### src/rtl/fft16_sequencer_if.sv
// Handshake and address bus between the FFT frame sequencer and its environment.
// master: the sequencer side; slave: the datapath/stream side driving the inputs.
interface fft16_sequencer_if;
    logic        i_start;
    logic        i_in_valid;
    logic        o_in_ready;
    logic        o_wr_en;
    logic [3:0]  o_wr_addr;
    logic        o_bfly_en;
    logic [1:0]  o_stage;
    logic [3:0]  o_rd_addr_a;
    logic [3:0]  o_rd_addr_b;
    logic [2:0]  o_tw_addr;
    logic        o_out_valid;
    logic        i_out_ready;
    logic [3:0]  o_out_addr;
    logic        o_busy;
    logic        o_frame_done;
    logic [15:0] o_frame_cnt;

    modport master (
        input  i_start, i_in_valid, i_out_ready,
        output o_in_ready, o_wr_en, o_wr_addr, o_bfly_en, o_stage, o_rd_addr_a,
               o_rd_addr_b, o_tw_addr, o_out_valid, o_out_addr, o_busy, o_frame_done,
               o_frame_cnt
    );

    modport slave (
        output i_start, i_in_valid, i_out_ready,
        input  o_in_ready, o_wr_en, o_wr_addr, o_bfly_en, o_stage, o_rd_addr_a,
               o_rd_addr_b, o_tw_addr, o_out_valid, o_out_addr, o_busy, o_frame_done,
               o_frame_cnt
    );
endinterface

### src/rtl/fft16_sequencer.sv
// Frame sequencer for the 16-point radix-2 FFT: bit-reversed load, 4 stages of 8
// butterflies with a BFLY_LAT-cycle flush after each stage, natural-order unload.
// Optional: define FFT_SEQ_FRAME_CNT_EN to build the completed-frame counter;
// otherwise o_frame_cnt is tied to zero.
module fft16_sequencer #(
    parameter int unsigned STAGES   = 4,
    parameter int unsigned BFLY_LAT = 2
) (
    input logic               i_clk,
    input logic               i_rst,
    fft16_sequencer_if.master bus
);

    typedef enum logic [2:0] {StIdle, StLoad, StCompute, StFlush, StUnload} state_e;

    localparam logic [1:0] LastStage = 2'(STAGES - 1);
    localparam logic [2:0] LastFlush = 3'(BFLY_LAT - 1);

    state_e     state_q, state_d;
    logic [3:0] cnt_q, cnt_d;      // sample index n in LOAD, result index m in UNLOAD
    logic [2:0] k_q, k_d;          // butterfly index within a stage
    logic [1:0] s_q, s_d;          // stage
    logic [2:0] flush_q, flush_d;
    logic       done_q, done_d;

    logic       in_beat, out_beat, in_stage;
    logic [3:0] k_ext, pos, grp, addr_a, addr_b, span;
    logic [2:0] tw;

    assign in_beat  = (state_q == StLoad) && bus.i_in_valid;
    assign out_beat = (state_q == StUnload) && bus.i_out_ready;
    assign in_stage = (state_q == StCompute) || (state_q == StFlush);

    // State and counter registers
    always_ff @(posedge i_clk or posedge i_rst) begin
        if (i_rst) begin
            state_q <= StIdle;
            cnt_q   <= '0;
            k_q     <= '0;
            s_q     <= '0;
            flush_q <= '0;
            done_q  <= 1'b0;
        end else begin
            state_q <= state_d;
            cnt_q   <= cnt_d;
            k_q     <= k_d;
            s_q     <= s_d;
            flush_q <= flush_d;
            done_q  <= done_d;
        end
    end

    // Next-state and counter sequencing
    always_comb begin
        state_d = state_q;
        cnt_d   = cnt_q;
        k_d     = k_q;
        s_d     = s_q;
        flush_d = flush_q;
        done_d  = 1'b0;
        unique case (state_q)
            StIdle: begin
                if (bus.i_start) begin
                    state_d = StLoad;
                    cnt_d   = '0;
                end
            end
            StLoad: begin
                if (in_beat) begin
                    cnt_d = cnt_q + 4'd1;
                    if (cnt_q == 4'd15) begin
                        state_d = StCompute;
                        s_d     = '0;
                        k_d     = '0;
                    end
                end
            end
            StCompute: begin
                k_d = k_q + 3'd1;
                if (k_q == 3'd7) begin
                    state_d = StFlush;
                    flush_d = '0;
                end
            end
            StFlush: begin
                flush_d = flush_q + 3'd1;
                if (flush_q == LastFlush) begin
                    if (s_q == LastStage) begin
                        state_d = StUnload;
                        cnt_d   = '0;
                    end else begin
                        state_d = StCompute;
                        s_d     = s_q + 2'd1;
                        k_d     = '0;
                    end
                end
            end
            StUnload: begin
                if (out_beat) begin
                    cnt_d = cnt_q + 4'd1;
                    if (cnt_q == 4'd15) begin
                        state_d = StIdle;
                        done_d  = 1'b1;
                    end
                end
            end
            default: state_d = StIdle;
        endcase
    end

    // Butterfly addressing: pos = k mod 2^s, grp = k >> s, a = grp*2^(s+1) + pos
    always_comb begin
        k_ext  = {1'b0, k_q};
        span   = 4'd1 << s_q;
        pos    = k_ext & (span - 4'd1);
        grp    = k_ext >> s_q;
        addr_a = (grp << (3'(s_q) + 3'd1)) | pos;
        addr_b = addr_a + span;
        tw     = 3'(pos[2:0] << (2'd3 - s_q));
    end

    assign bus.o_in_ready   = (state_q == StLoad);
    assign bus.o_wr_en      = in_beat;
    assign bus.o_wr_addr    = in_beat ? {cnt_q[0], cnt_q[1], cnt_q[2], cnt_q[3]} : 4'd0;
    assign bus.o_bfly_en    = (state_q == StCompute);
    assign bus.o_stage      = in_stage ? s_q : 2'd0;
    assign bus.o_rd_addr_a  = (state_q == StCompute) ? addr_a : 4'd0;
    assign bus.o_rd_addr_b  = (state_q == StCompute) ? addr_b : 4'd0;
    assign bus.o_tw_addr    = (state_q == StCompute) ? tw : 3'd0;
    assign bus.o_out_valid  = (state_q == StUnload);
    assign bus.o_out_addr   = (state_q == StUnload) ? cnt_q : 4'd0;
    assign bus.o_busy       = (state_q != StIdle);
    assign bus.o_frame_done = done_q;

`ifdef FFT_SEQ_FRAME_CNT_EN
    logic [15:0] frame_cnt_q;

    // Completed-frame counter; updates on the same edge that raises o_frame_done
    always_ff @(posedge i_clk or posedge i_rst) begin
        if (i_rst) begin
            frame_cnt_q <= '0;
        end else if (done_d) begin
            frame_cnt_q <= frame_cnt_q + 16'd1;
        end
    end

    assign bus.o_frame_cnt = frame_cnt_q;
`else
    assign bus.o_frame_cnt = 16'd0;
`endif

endmodule

### src/flat_wrapper.sv
// flat-port wrapper written by rule: the top's interface ports become plain ports
module fft16_sequencer_flat 
#(
    parameter int unsigned STAGES   = 4,
    parameter int unsigned BFLY_LAT = 2
)
  (i_clk, i_rst, bus_i_start, bus_i_in_valid, bus_i_out_ready, bus_o_in_ready, bus_o_wr_en, bus_o_wr_addr, bus_o_bfly_en, bus_o_stage, bus_o_rd_addr_a, bus_o_rd_addr_b, bus_o_tw_addr, bus_o_out_valid, bus_o_out_addr, bus_o_busy, bus_o_frame_done, bus_o_frame_cnt);
  fft16_sequencer_if bus_i ();
  input logic i_clk;
  input logic i_rst;
  input wire logic [$bits(bus_i.i_start)-1:0] bus_i_start;
  input wire logic [$bits(bus_i.i_in_valid)-1:0] bus_i_in_valid;
  input wire logic [$bits(bus_i.i_out_ready)-1:0] bus_i_out_ready;
  output wire logic [$bits(bus_i.o_in_ready)-1:0] bus_o_in_ready;
  output wire logic [$bits(bus_i.o_wr_en)-1:0] bus_o_wr_en;
  output wire logic [$bits(bus_i.o_wr_addr)-1:0] bus_o_wr_addr;
  output wire logic [$bits(bus_i.o_bfly_en)-1:0] bus_o_bfly_en;
  output wire logic [$bits(bus_i.o_stage)-1:0] bus_o_stage;
  output wire logic [$bits(bus_i.o_rd_addr_a)-1:0] bus_o_rd_addr_a;
  output wire logic [$bits(bus_i.o_rd_addr_b)-1:0] bus_o_rd_addr_b;
  output wire logic [$bits(bus_i.o_tw_addr)-1:0] bus_o_tw_addr;
  output wire logic [$bits(bus_i.o_out_valid)-1:0] bus_o_out_valid;
  output wire logic [$bits(bus_i.o_out_addr)-1:0] bus_o_out_addr;
  output wire logic [$bits(bus_i.o_busy)-1:0] bus_o_busy;
  output wire logic [$bits(bus_i.o_frame_done)-1:0] bus_o_frame_done;
  output wire logic [$bits(bus_i.o_frame_cnt)-1:0] bus_o_frame_cnt;
  assign bus_i.i_start = bus_i_start;
  assign bus_i.i_in_valid = bus_i_in_valid;
  assign bus_i.i_out_ready = bus_i_out_ready;
  assign bus_o_in_ready = bus_i.o_in_ready;
  assign bus_o_wr_en = bus_i.o_wr_en;
  assign bus_o_wr_addr = bus_i.o_wr_addr;
  assign bus_o_bfly_en = bus_i.o_bfly_en;
  assign bus_o_stage = bus_i.o_stage;
  assign bus_o_rd_addr_a = bus_i.o_rd_addr_a;
  assign bus_o_rd_addr_b = bus_i.o_rd_addr_b;
  assign bus_o_tw_addr = bus_i.o_tw_addr;
  assign bus_o_out_valid = bus_i.o_out_valid;
  assign bus_o_out_addr = bus_i.o_out_addr;
  assign bus_o_busy = bus_i.o_busy;
  assign bus_o_frame_done = bus_i.o_frame_done;
  assign bus_o_frame_cnt = bus_i.o_frame_cnt;
  fft16_sequencer #(.STAGES(STAGES), .BFLY_LAT(BFLY_LAT)) u_core (.i_clk(i_clk), .i_rst(i_rst), .bus(bus_i));
endmodule
### config.mk
export PLATFORM = asap7
export DESIGN_NAME = fft16_sequencer_flat
export DESIGN_NICKNAME = d
export VERILOG_FILES = /design/src/rtl/fft16_sequencer_if.sv /design/src/rtl/fft16_sequencer.sv /design/src/flat_wrapper.sv
export SDC_FILE = /design/constraint.sdc
export NUM_CORES = 1
export LEC_CHECK = 0
export BUFFER_PORTS_ARGS = -buffer_cell BUFx2_ASAP7_75t_R
export CAP_MARGIN = 20
export CORE_MARGIN = 1
export CORE_UTILIZATION = 52
export CORNER = BC
export DETAILED_ROUTE_END_ITERATION = 6
export PLACE_DENSITY = 0.79
export SLEW_MARGIN = 15
export SYNTH_ARGS = -nofsm -noshare
export SYNTH_HDL_FRONTEND = slang
export SYNTH_SLANG_ARGS = --single-unit
export TNS_END_PERCENT = 20
### constraint.sdc
# times in ps, capacitances in fF
create_clock -name i_clk -period 247 [get_ports i_clk]
set_clock_uncertainty 20 [all_clocks]
set_input_delay 24.7 -clock i_clk [delete_from_list [all_inputs] [get_ports i_clk]]
set_output_delay 24.7 -clock i_clk [all_outputs]
set_load 5 [all_outputs]
==> results of run 1 <==
cells in the final DEF, fill, tap and decap left out, types with 2 or more instances in the layout:
cell type and instances:
OAI21x1 3, AND2x2 12, NOR2x1 6, DFFASRHQNx1 16, OR3x1 8, TIELOx1 16, NAND2x1 5, OR4x1 5
OA211x2 4, OAI22x1 2, OA21x2 9, AOI21x1 4, OR2x2 5, TIEHIx1 16, AND3x1 19, BUFx3 9
AO21x1 14, BUFx2 37, INVx1 25
cells by family after synthesis:
group / after synthesis / synth area share [%]
AOI/OAI and AO/OA: 39 / 20.87
xor gates and xnor gates: 1 / 0.8082
buffers and inverters: 52 / 16.31
DFF: 16 / 30.57
other: 2 / 0.4409
and+or+nand+nor: 66 / 31.01
cell usage after synthesis, drive strengths merged, types with 2 or more instances:
| library cell | count | area share, % |
|---|---|---|
| AOI21 | 4 | 2.4 |
| AO22 | 2 | 1.4 |
| OAI22 | 2 | 1.5 |
| BUF | 25 | 10 |
| OA21 | 9 | 4.6 |
| NOR2 | 6 | 2.6 |
| INV | 27 | 6.1 |
| DFFASRHQN | 16 | 31 |
| AND3 | 19 | 8.4 |
| OR3 | 10 | 4.7 |
| OR2 | 6 | 3.1 |
| AO21 | 14 | 6.2 |
| OR4 | 5 | 2.6 |
| NAND2 | 6 | 2.9 |
| AND2 | 12 | 5.3 |
| OAI21 | 3 | 1.8 |
| OA211 | 4 | 2.4 |
cell type report:
class                      count  area, sq um  share of cell area [%]
multi-input combinational    106        10.45                   43.14
tap                           44        1.283                   5.295
tie                           32        1.400                   5.776
inverter                      27        1.225                   5.054
sequential                    16        6.065                   25.03
clock buffer                   4       0.3937                   1.625
timing repair buffer          44        3.412                   14.08
flip-flops by register name, summed over array words and instances (netlist names):
signal                   flops
u_core.flush_q               3
u_core.cnt_q                 4
u_core.s_q                   2
u_core.state_q               3
u_core.k_q                   3
u_core.bus.o_frame_done      1
per-layer routing:
layer | vias to the layer above | GRT usage, % | wire, um | part of all wire, %
M5 | 0 | 2.469 | 24 | 6.1
M1 | 640 | - | - | -
M6 | 0 | 0 | 0 | 0
M7 | - | 0 | 0 | 0
M4 | 40 | 2.291 | 36 | 9.2
M2 | 830 | 16.24 | 147 | 38
M3 | 107 | 14.34 | 183 | 47
what timing repair did:
action / 4_1_cts / 5_1_grt
gates resized for setup: 0 / 1
setup buffers: 2 / 4
hold buffers: 3 / 0
endpoints found under the setup margin: 4 / 2
endpoints found under the hold margin: 17 / 0
critical path, cell delays in order (launching register included):
cell         delay (ps)
DFFASRHQNx1          55
AND2x2               26
NAND2x2              15
INVx3                12
AND2x2               18
OR2x2                16
BUFx2                19
stage by stage:
step                      instances  total power, mW
after global placement          260           0.6978
final                           273           0.7859
after CTS                       269           0.7669
after floorplan                 206           0.6598
after global routing            273           0.8147
after detailed placement        260           0.7000
power breakdown:
part           total [mW]  switching, mW  leakage (nW)  internal, mW
sequential          0.187         0.0505          1.74         0.136
clock              0.0655         0.0309         0.283        0.0346
combinational       0.534          0.301          11.7         0.233
total               0.786          0.382          13.8         0.404
path summary, 6_finish.rpt:
kind,slack [ps],to,cells past startpoint,startpoint
setup / recovery,6,bus_o_rd_addr_b[2],6,u_core.state_q[0]$_DFFE_PP0P_
hold / removal,3,u_core.bus.o_frame_done$_DFF_PP0_,3,i_rst
setup reg to reg,31,u_core.state_q[2]$_DFFE_PP0P_,7,u_core.state_q[2]$_DFFE_PP0P_
hold reg to reg,27,u_core.flush_q[2]$_DFFE_PP0P_,1,u_core.flush_q[2]$_DFFE_PP0P_
max in group asynchronous,186,u_core.s_q[0]$_DFFE_PP0P_,3,i_rst
min in group i_clk,10,u_core.bus.o_frame_done$_DFF_PP0_,4,bus_i_out_ready
==> flow_metrics.py, run 1 <==
metrics = {
    "grt": {
        "grt_use_total_pct": 7.223,
        "grt_start_max_net_pins": 17,
        "gr-total-overflow": 0,
        "first_global_vias": 1441,
        "grt_pass1_wl_um": 632,
    },
    "placed_design": {
        "hpwl_um": 312.9,
        "pre_cts_slack_ps": 22.28,
        "postPlaceCellArea_sq_um": 23.02,
        "portBuffers": 31,
        "place.gp.congestion": 0.4696,
    },
    "floorplanning": {
        "die_y_um": 8.177,
        "start_util_pct": 54.75,
        "die_w_um": 8.177,
        "ios": 48,
        "row_count": 22,
        "die-area_sq_um": 66.86,
        "core_sq_um": 36.25,
    },
    "synthesis": {
        "syn_area_sq_um": 19.84,
        "yosysWarnings": 1,
        "synth_ff_type": "DFFASRHQNx1",
        "yosys_register_bits": 16,
        "ys_types": 32,
        "netlist_instances": 176,
        "avgSynthCellArea_sq_um": 0.1127,
        "synth-seq-area-share_pct": 30.57,
        "synthArstFlopShare_pct": 100.0,
    },
    "timing": {
        "grt_setup_unrepaired": "false",
        "worst_pin_slew_ps": 95.74,
        "tns_ps": 0,
        "finalCritPeriodShare_pct": 97.59,
        "setup_slack_ps": 5.963,
        "fin_hold_ws_ps": 2.605,
        "drv_slew": 0,
        "setup_viol": 0,
        "hold_viol_final": 0,
        "slew_headroom_pct": 70.08,
        "max_freq_mhz": 4149,
        "min_period_ps": 241.0,
    },
    "clocking": {
        "clockBufferDepth": 2,
        "cts_root_buf": "BUFx2",
        "numCtsBuffers": 3,
        "cts_tree": "done",
        "clock-sinks": 16,
        "clkTransAtPathRegs_ps": 21,
        "cts-htree-levels": 1,
        "worstSkewPairLatency_ps": 32,
    },
    "outcome": {
        "status": "complete, no violations",
    },
    "final_layout": {
        "layout-drive-gt1-share_pct": 37.99,
        "syn2layout_area_growth_pct": 22.12,
        "n_antenna_cell": 0,
        "n_fill_cell": 233,
        "fin_util_pct": 66.85,
        "nNetsFinal": 235,
        "design_area_sq_um": 24.23,
    },
    "detailed_routing": {
        "drtIter0Drc": 32,
        "vias": 1617,
        "ant_nets": 0,
        "drt_pass1_iterations": 3,
        "routed_wl_um": 391,
        "vias_per_cell": 5.923,
        "avgRoutedWirePerCell_um": 1.432,
        "drc": 0,
    },
    "worst_setup_path": {
        "worstSetupEndpointType": "output port",
        "arrival_ps": 196,
        "crit_type": "reg2out",
        "startpoint_type": "flop",
        "cp.required_ps": 202,
        "path_max_fanout": 9,
    },
    "hold_path": {
        "hold_class": "in2async",
    },
    "power_and_ir_drop": {
        "power_density_mw_per_mm2": 32430,
        "p_leak_nw": 13.75,
        "ir_drop_v": 0.008457,
    },
    "flow_run": {
        "cap_violations": 0,
    },
}
(Power assumes the default switching activity.)
==> run 2, diff against run 1 <==
BUFFER_PORTS_ARGS = unset   (was -buffer_cell BUFx2_ASAP7_75t_R)
CORE_UTILIZATION = 63   (was 52)
DONT_BUFFER_PORTS = 1   (was unset)
==> run 2 against run 1 <==
  * Cell area down 9.9%
  * Combinational power decreased by 8.8%
  * Highest routed layer unchanged
  * Largest cell class unchanged
  * Power shrank 4.9%
  * Non-clock buffer count fell by 30
  * Sequential power increased by 4%
  * Clock power rose by 2%
  * Critical endpoint is now bus_o_rd_addr_b[1]
  * Via count down 2.1%
  * Clock-buffer cell count stayed put
  * Worst setup slack better by 1.5 ps
  * Utilization grew 5.9 points
  * Wire length rose by 0.51%
==> flow_metrics.py, run 2 (synthesis gave the netlist of run 1 again) <==
metrics = {
    "outcome": {
        "status": "complete, no violations",
    },
    "clocking": {
        "clock-sinks": 16,
        "cts_root_buf": "BUFx2",
        "cts_tree": "done",
        "numCtsBuffers": 3,
        "clkTransAtPathRegs_ps": 21,
        "cts-htree-levels": 1,
        "worstSkewPairLatency_ps": 32,
        "clockBufferDepth": 2,
    },
    "timing": {
        "hold_viol_final": 0,
        "tns_ps": 0,
        "drv_slew": 0,
        "fin_hold_ws_ps": 3.036,
        "worst_pin_slew_ps": 74.11,
        "setup_viol": 0,
        "finalCritPeriodShare_pct": 96.99,
        "min_period_ps": 239.6,
        "max_freq_mhz": 4174,
        "grt_setup_unrepaired": "false",
        "slew_headroom_pct": 76.84,
    },
    "worst_setup_path": {
        "cp_cell_sequence": "AND2x2 -> NAND2x2 -> INVx3 -> OA21x2 -> AO21x1",
        "r2r_cells": 5,
        "r2r-end": "u_core.k_q[2]$_DFFE_PP0P_",
        "worstSetupEndpointType": "output port",
        "path_buf_inv": 1,
        "crit_type": "reg2out",
        "crit_slowest_cell": "DFFASRHQNx1",
        "cpLargestDelayFamily": "flip-flops",
        "r2r_setup_slack_ps": 33,
        "rr_startpoint": "u_core.cnt_q[0]$_DFFE_PP0P_",
        "worst-path-stages": 5,
        "cp-startpoint": "u_core.state_q[0]$_DFFE_PP0P_",
        "arrival_ps": 195,
        "worstSetupEndpoint": "bus_o_rd_addr_b[1]",
        "startpoint_type": "flop",
        "cp.required_ps": 202,
        "path_max_fanout": 9,
        "cpPeakStageDelay_ps": 56,
    },
    "floorplanning": {
        "start_util_pct": 66.07,
        "die-area_sq_um": 57.94,
        "die_w_um": 7.612,
        "ios": 48,
        "core_sq_um": 30.03,
        "die_y_um": 7.612,
        "row_count": 20,
    },
    "final_layout": {
        "regMostFlops": "u_core.cnt_q",
        "largest_reg_flops": 4,
        "layout-drive-gt1-share_pct": 28.64,
        "final_common_cell": "INVx1",
        "n_antenna_cell": 0,
        "n_fill_cell": 180,
        "multi_input_area_sq_um": 10.45,
        "syn2layout_area_growth_pct": 10.07,
        "mostFrequentLayoutCells": "INVx1 (25), AND3x1 (19), TIELOx1 (16), DFFASRHQNx1 (16), TIEHIx1 (16)",
        "nNetsFinal": 205,
        "regArea_sq_um": 6.065,
    },
    "detailed_routing": {
        "ant_nets": 0,
        "wl_m4_um": 50,
        "drc": 0,
        "drt_pass1_iterations": 2,
        "routed_wl_um": 393,
        "drtIter0Drc": 17,
        "vias": 1583,
        "vias_per_cell": 6.623,
        "wl_m2_um": 128,
        "dr_wl_m3_um": 185,
        "avgRoutedWirePerCell_um": 1.644,
    },
    "power_and_ir_drop": {
        "power_density_mw_per_mm2": 34240,
        "power.total_mw": 0.7478,
        "ir_drop_v": 0.01742,
        "p_leak_nw": 11.48,
    },
    "grt": {
        "first_global_vias": 1466,
        "gr-total-overflow": 0,
        "grt_use_total_pct": 8.599,
        "grt_pass1_wl_um": 662,
        "grt_start_max_net_pins": 17,
    },
    "placed_design": {
        "portBuffers": 0,
        "place.gp.congestion": 0.5136,
        "hpwl_um": 310,
    },
    "hold_path": {
        "hold_class": "in2async",
    },
    "flow_run": {
        "cap_violations": 0,
    },
}
==> run 2: final cells by class <==
class                   instances  area share, %
tie cells                      32          6.409
multi-input cells             106          47.86
repair buffers                 14          5.207
clock buffers                   4          1.802
flip-flops and latches         16          27.77
well taps                      40          5.340
inverters                      27          5.607
==> run 2: report_power, final <==
part	internal [mW]	total [mW]	leakage, nW	switching [mW]
Combinational	0.201	0.487	9.45	0.287
Clock	0.0346	0.0665	0.283	0.0319
Sequential	0.136	0.194	1.74	0.0577
==> run 2: worst register-to-register path, delay by kind of cell, from the launching register on <==
kind	cells	stage delay, ps
AO/OA/AOI/OAI	2	42
flip-flops	1	53
AND/OR/NAND/NOR	3	86
==> run 2: stage by stage <==
| step | cell area, sq um | utilization [%] | cells | worst slack (ps) |
|---|---|---|---|---|
| 2_1_floorplan | 21.16 | - | 206 | 24.26 |
| 3_3_place_gp | 20.91 | 69.61 | 228 | 30.95 |
| 3_5_place_dp | 20.91 | 69.61 | 228 | 26.76 |
| 4_1_cts | 21.83 | 72.67 | 239 | 6.905 |
| 5_1_grt | 21.84 | 72.72 | 239 | 0.1208 |
| 6_report | 21.84 | 72.72 | 239 | 7.429 |
==> run 2: what timing repair did <==
action / CTS / global route
endpoints found under the hold margin: 17 / 0
gates cloned: 0 / 0
hold buffers: 6 / 0
setup endpoints to repair: 4 / 1
gates resized for setup: 0 / 1
setup buffers: 1 / 0
==> run 2: worst min path at each step <==
stage	end	slack (ps)	cells past startpoint
2_1_floorplan	u_core.bus.o_frame_done$_DFF_PP0_	9	1
3_3_place_gp	u_core.bus.o_frame_done$_DFF_PP0_	10	1
3_5_place_dp	u_core.bus.o_frame_done$_DFF_PP0_	10	1
4_1_cts	u_core.bus.o_frame_done$_DFF_PP0_	4	4
5_1_grt	u_core.flush_q[2]$_DFFE_PP0P_	4	4
6_report	u_core.bus.o_frame_done$_DFF_PP0_	3	4
==> run 2: metal layers <==
| layer | share of wire [%] | vias to the layer above | global-route usage, % |
|---|---|---|---|
| M3 | 47 | 137 | 16.78 |
| M2 | 33 | 828 | 18.65 |
| M6 | 0 | 0 | 0 |
| M7 | 0 | - | 0 |
| M1 | - | 580 | - |
| M5 | 6.9 | 0 | 3.463 |
| M4 | 13 | 38 | 3.463 |
==> run 3, diff against run 2 <==
CORE_UTILIZATION = 65   (was 63)
CTS_BUF_LIST = BUFx8_ASAP7_75t_R   (was unset)
PLACE_DENSITY = 0.82   (was 0.79)
==> run 3 against run 2 <==
  * Register-to-register slack gained 3 ps
  * Clock power grew 59%
  * Cell area grew 3.3%
  * Worst hold slack gained 2.6 ps
  * Power grew 8.1%
  * Via count grew 1.0%
  * Global-route usage is essentially flat
  * Utilization grew 3.9 points
  * Wire length grew 2.0%
  * Non-clock buffer count grew 5
  * Combinational power grew 4.5%
  * Sequential power is essentially flat
  * Critical path type unchanged
==> flow_metrics.py, run 3 (synthesis gave the netlist of run 1 again) <==
metrics = {
    "outcome": {
        "status": "complete, no violations",
    },
    "timing": {
        "finalCritPeriodShare_pct": 96.50,
        "grt_setup_unrepaired": "false",
        "min_period_ps": 238.4,
        "tns_ps": 0,
        "drv_slew": 0,
        "setup_viol": 0,
        "hold_viol_final": 0,
        "max_freq_mhz": 4195,
        "worst_pin_slew_ps": 74.43,
        "slew_headroom_pct": 76.74,
    },
    "final_layout": {
        "regMostFlops": "u_core.cnt_q",
        "syn2layout_area_growth_pct": 13.74,
        "nNetsFinal": 210,
        "n_fill_cell": 147,
        "layout-drive-gt1-share_pct": 29.90,
        "mostFrequentLayoutCells": "INVx1 (26), AND3x1 (19), TIELOx1 (16), DFFASRHQNx1 (16), TIEHIx1 (16)",
        "instances_no_fill": 244,
        "n_antenna_cell": 0,
        "largest_reg_flops": 4,
        "final_common_cell": "INVx1",
    },
    "clocking": {
        "clock-sinks": 16,
        "cts_root_buf": "BUFx8",
        "clockBufferDepth": 2,
        "cts_resized": 0,
        "numCtsBuffers": 3,
        "cts_tree": "done",
        "cts-htree-levels": 1,
        "worstSkewPairLatency_ps": 33,
        "clkTransAtPathRegs_ps": 10,
    },
    "worst_setup_path": {
        "rr_startpoint": "u_core.cnt_q[0]$_DFFE_PP0P_",
        "r2r-end": "u_core.k_q[2]$_DFFE_PP0P_",
        "crit_type": "reg2out",
        "cp.required_ps": 202,
        "r2r_cells": 5,
        "startpoint_type": "flop",
        "path_max_fanout": 11,
        "arrival_ps": 194,
        "worstSetupEndpointType": "output port",
        "worstSetupEndpoint": "bus_o_rd_addr_b[2]",
        "r2r_setup_slack_ps": 36,
        "cp-startpoint": "u_core.s_q[1]$_DFFE_PP0P_",
    },
    "detailed_routing": {
        "drtIter0Drc": 34,
        "vias": 1599,
        "vias_per_cell": 6.553,
        "drc": 0,
        "drt_pass1_iterations": 2,
        "ant_nets": 0,
        "avgRoutedWirePerCell_um": 1.643,
        "routed_wl_um": 401,
    },
    "power_and_ir_drop": {
        "p_leak_nw": 12.22,
        "power_density_mw_per_mm2": 35810,
        "ir_drop_v": 0.01825,
    },
    "floorplanning": {
        "die_w_um": 7.525,
        "start_util_pct": 67.37,
        "ios": 48,
        "row_count": 20,
        "core_sq_um": 29.45,
        "die_y_um": 7.525,
        "die-area_sq_um": 56.63,
    },
    "flow_run": {
        "cap_violations": 0,
    },
    "grt": {
        "grt_use_total_pct": 8.552,
        "gr-total-overflow": 0,
        "grt_pass1_wl_um": 646,
        "grt_start_max_net_pins": 17,
        "first_global_vias": 1395,
    },
    "placed_design": {
        "place.gp.congestion": 0.5032,
        "portBuffers": 0,
        "hpwl_um": 307,
        "place_inst": 229,
    },
    "hold_path": {
        "hold_class": "in2async",
    },
}
## run 3: worst min-delay path by stage
stage,end,slack (ps),startpoint
after floorplan,u_core.bus.o_frame_done$_DFF_PP0_,9,bus_i_out_ready
after global placement,u_core.bus.o_frame_done$_DFF_PP0_,10,bus_i_out_ready
after detailed placement,u_core.bus.o_frame_done$_DFF_PP0_,10,bus_i_out_ready
after CTS,u_core.state_q[2]$_DFFE_PP0P_,6,bus_i_start
after global routing,u_core.state_q[2]$_DFFE_PP0P_,7,bus_i_start
final,u_core.s_q[0]$_DFFE_PP0P_,6,i_rst
## run 3: layout make-up
cell class                      instances  area, sq um  area share (%)
Multi-Input combinational cell        106        10.45           46.32
Sequential cell                        16        6.065           26.87
Timing Repair Buffer                   19        1.575           6.977
Tie cell                               32        1.400           6.202
Inverter                               27        1.210           5.362
Tap cell                               40        1.166           5.168
Clock buffer                            4       0.6998           3.101
## run 3: per-stage QoR
| step | power [mW] | cell area (sq um) | util (%) | setup WS (ps) | hold WS (ps) |
|---|---|---|---|---|---|
| 3_5_place_dp | 0.6805 | 21.00 | 71.29 | 28.65 | 9.956 |
| 5_1_grt | 0.8313 | 22.57 | 76.63 | 5.629 | 6.771 |
| 3_3_place_gp | 0.6746 | 21.00 | 71.29 | 31.95 | 9.860 |
| 2_1_floorplan | 0.6598 | 21.16 | - | 24.26 | 8.823 |
| 4_1_cts | 0.8037 | 22.57 | 76.63 | 11.05 | 5.509 |
| 6_report | 0.8082 | 22.57 | 76.63 | 8.636 | 5.641 |
## run 3: power by group
part	total [mW]	switching (mW)	internal (mW)
Clock	0.106	0.0330	0.0730
Combinational	0.509	0.294	0.215
Sequential	0.193	0.0561	0.137
Total	0.808	0.383	0.425
## run 3: critical path, cell delays in order, from the launching register on
cell	delay, ps
DFFASRHQNx1	67
INVx1	27
AND3x1	25
AND3x1	19
OR2x2	21
## run 3: per-layer routing
layer | up-vias | routed length (um) | part of all wire (%) | track usage (%)
M6 | 0 | 0 | 0 | 0
M1 | 590 | - | - | -
M4 | 40 | 47 | 12 | 2.516
M2 | 816 | 124 | 31 | 18.77
M5 | 0 | 26 | 6.5 | 3.084
M3 | 153 | 202 | 50 | 17.49
M7 | - | 0 | 0 | 0
## run 3: timing repair
action / 4_1_cts / 5_1_grt
hold buffers: 6 / 0
setup buffers: 5 / 0
endpoints found under the hold margin: 17 / 0
endpoints found under the setup margin: 2 / 0
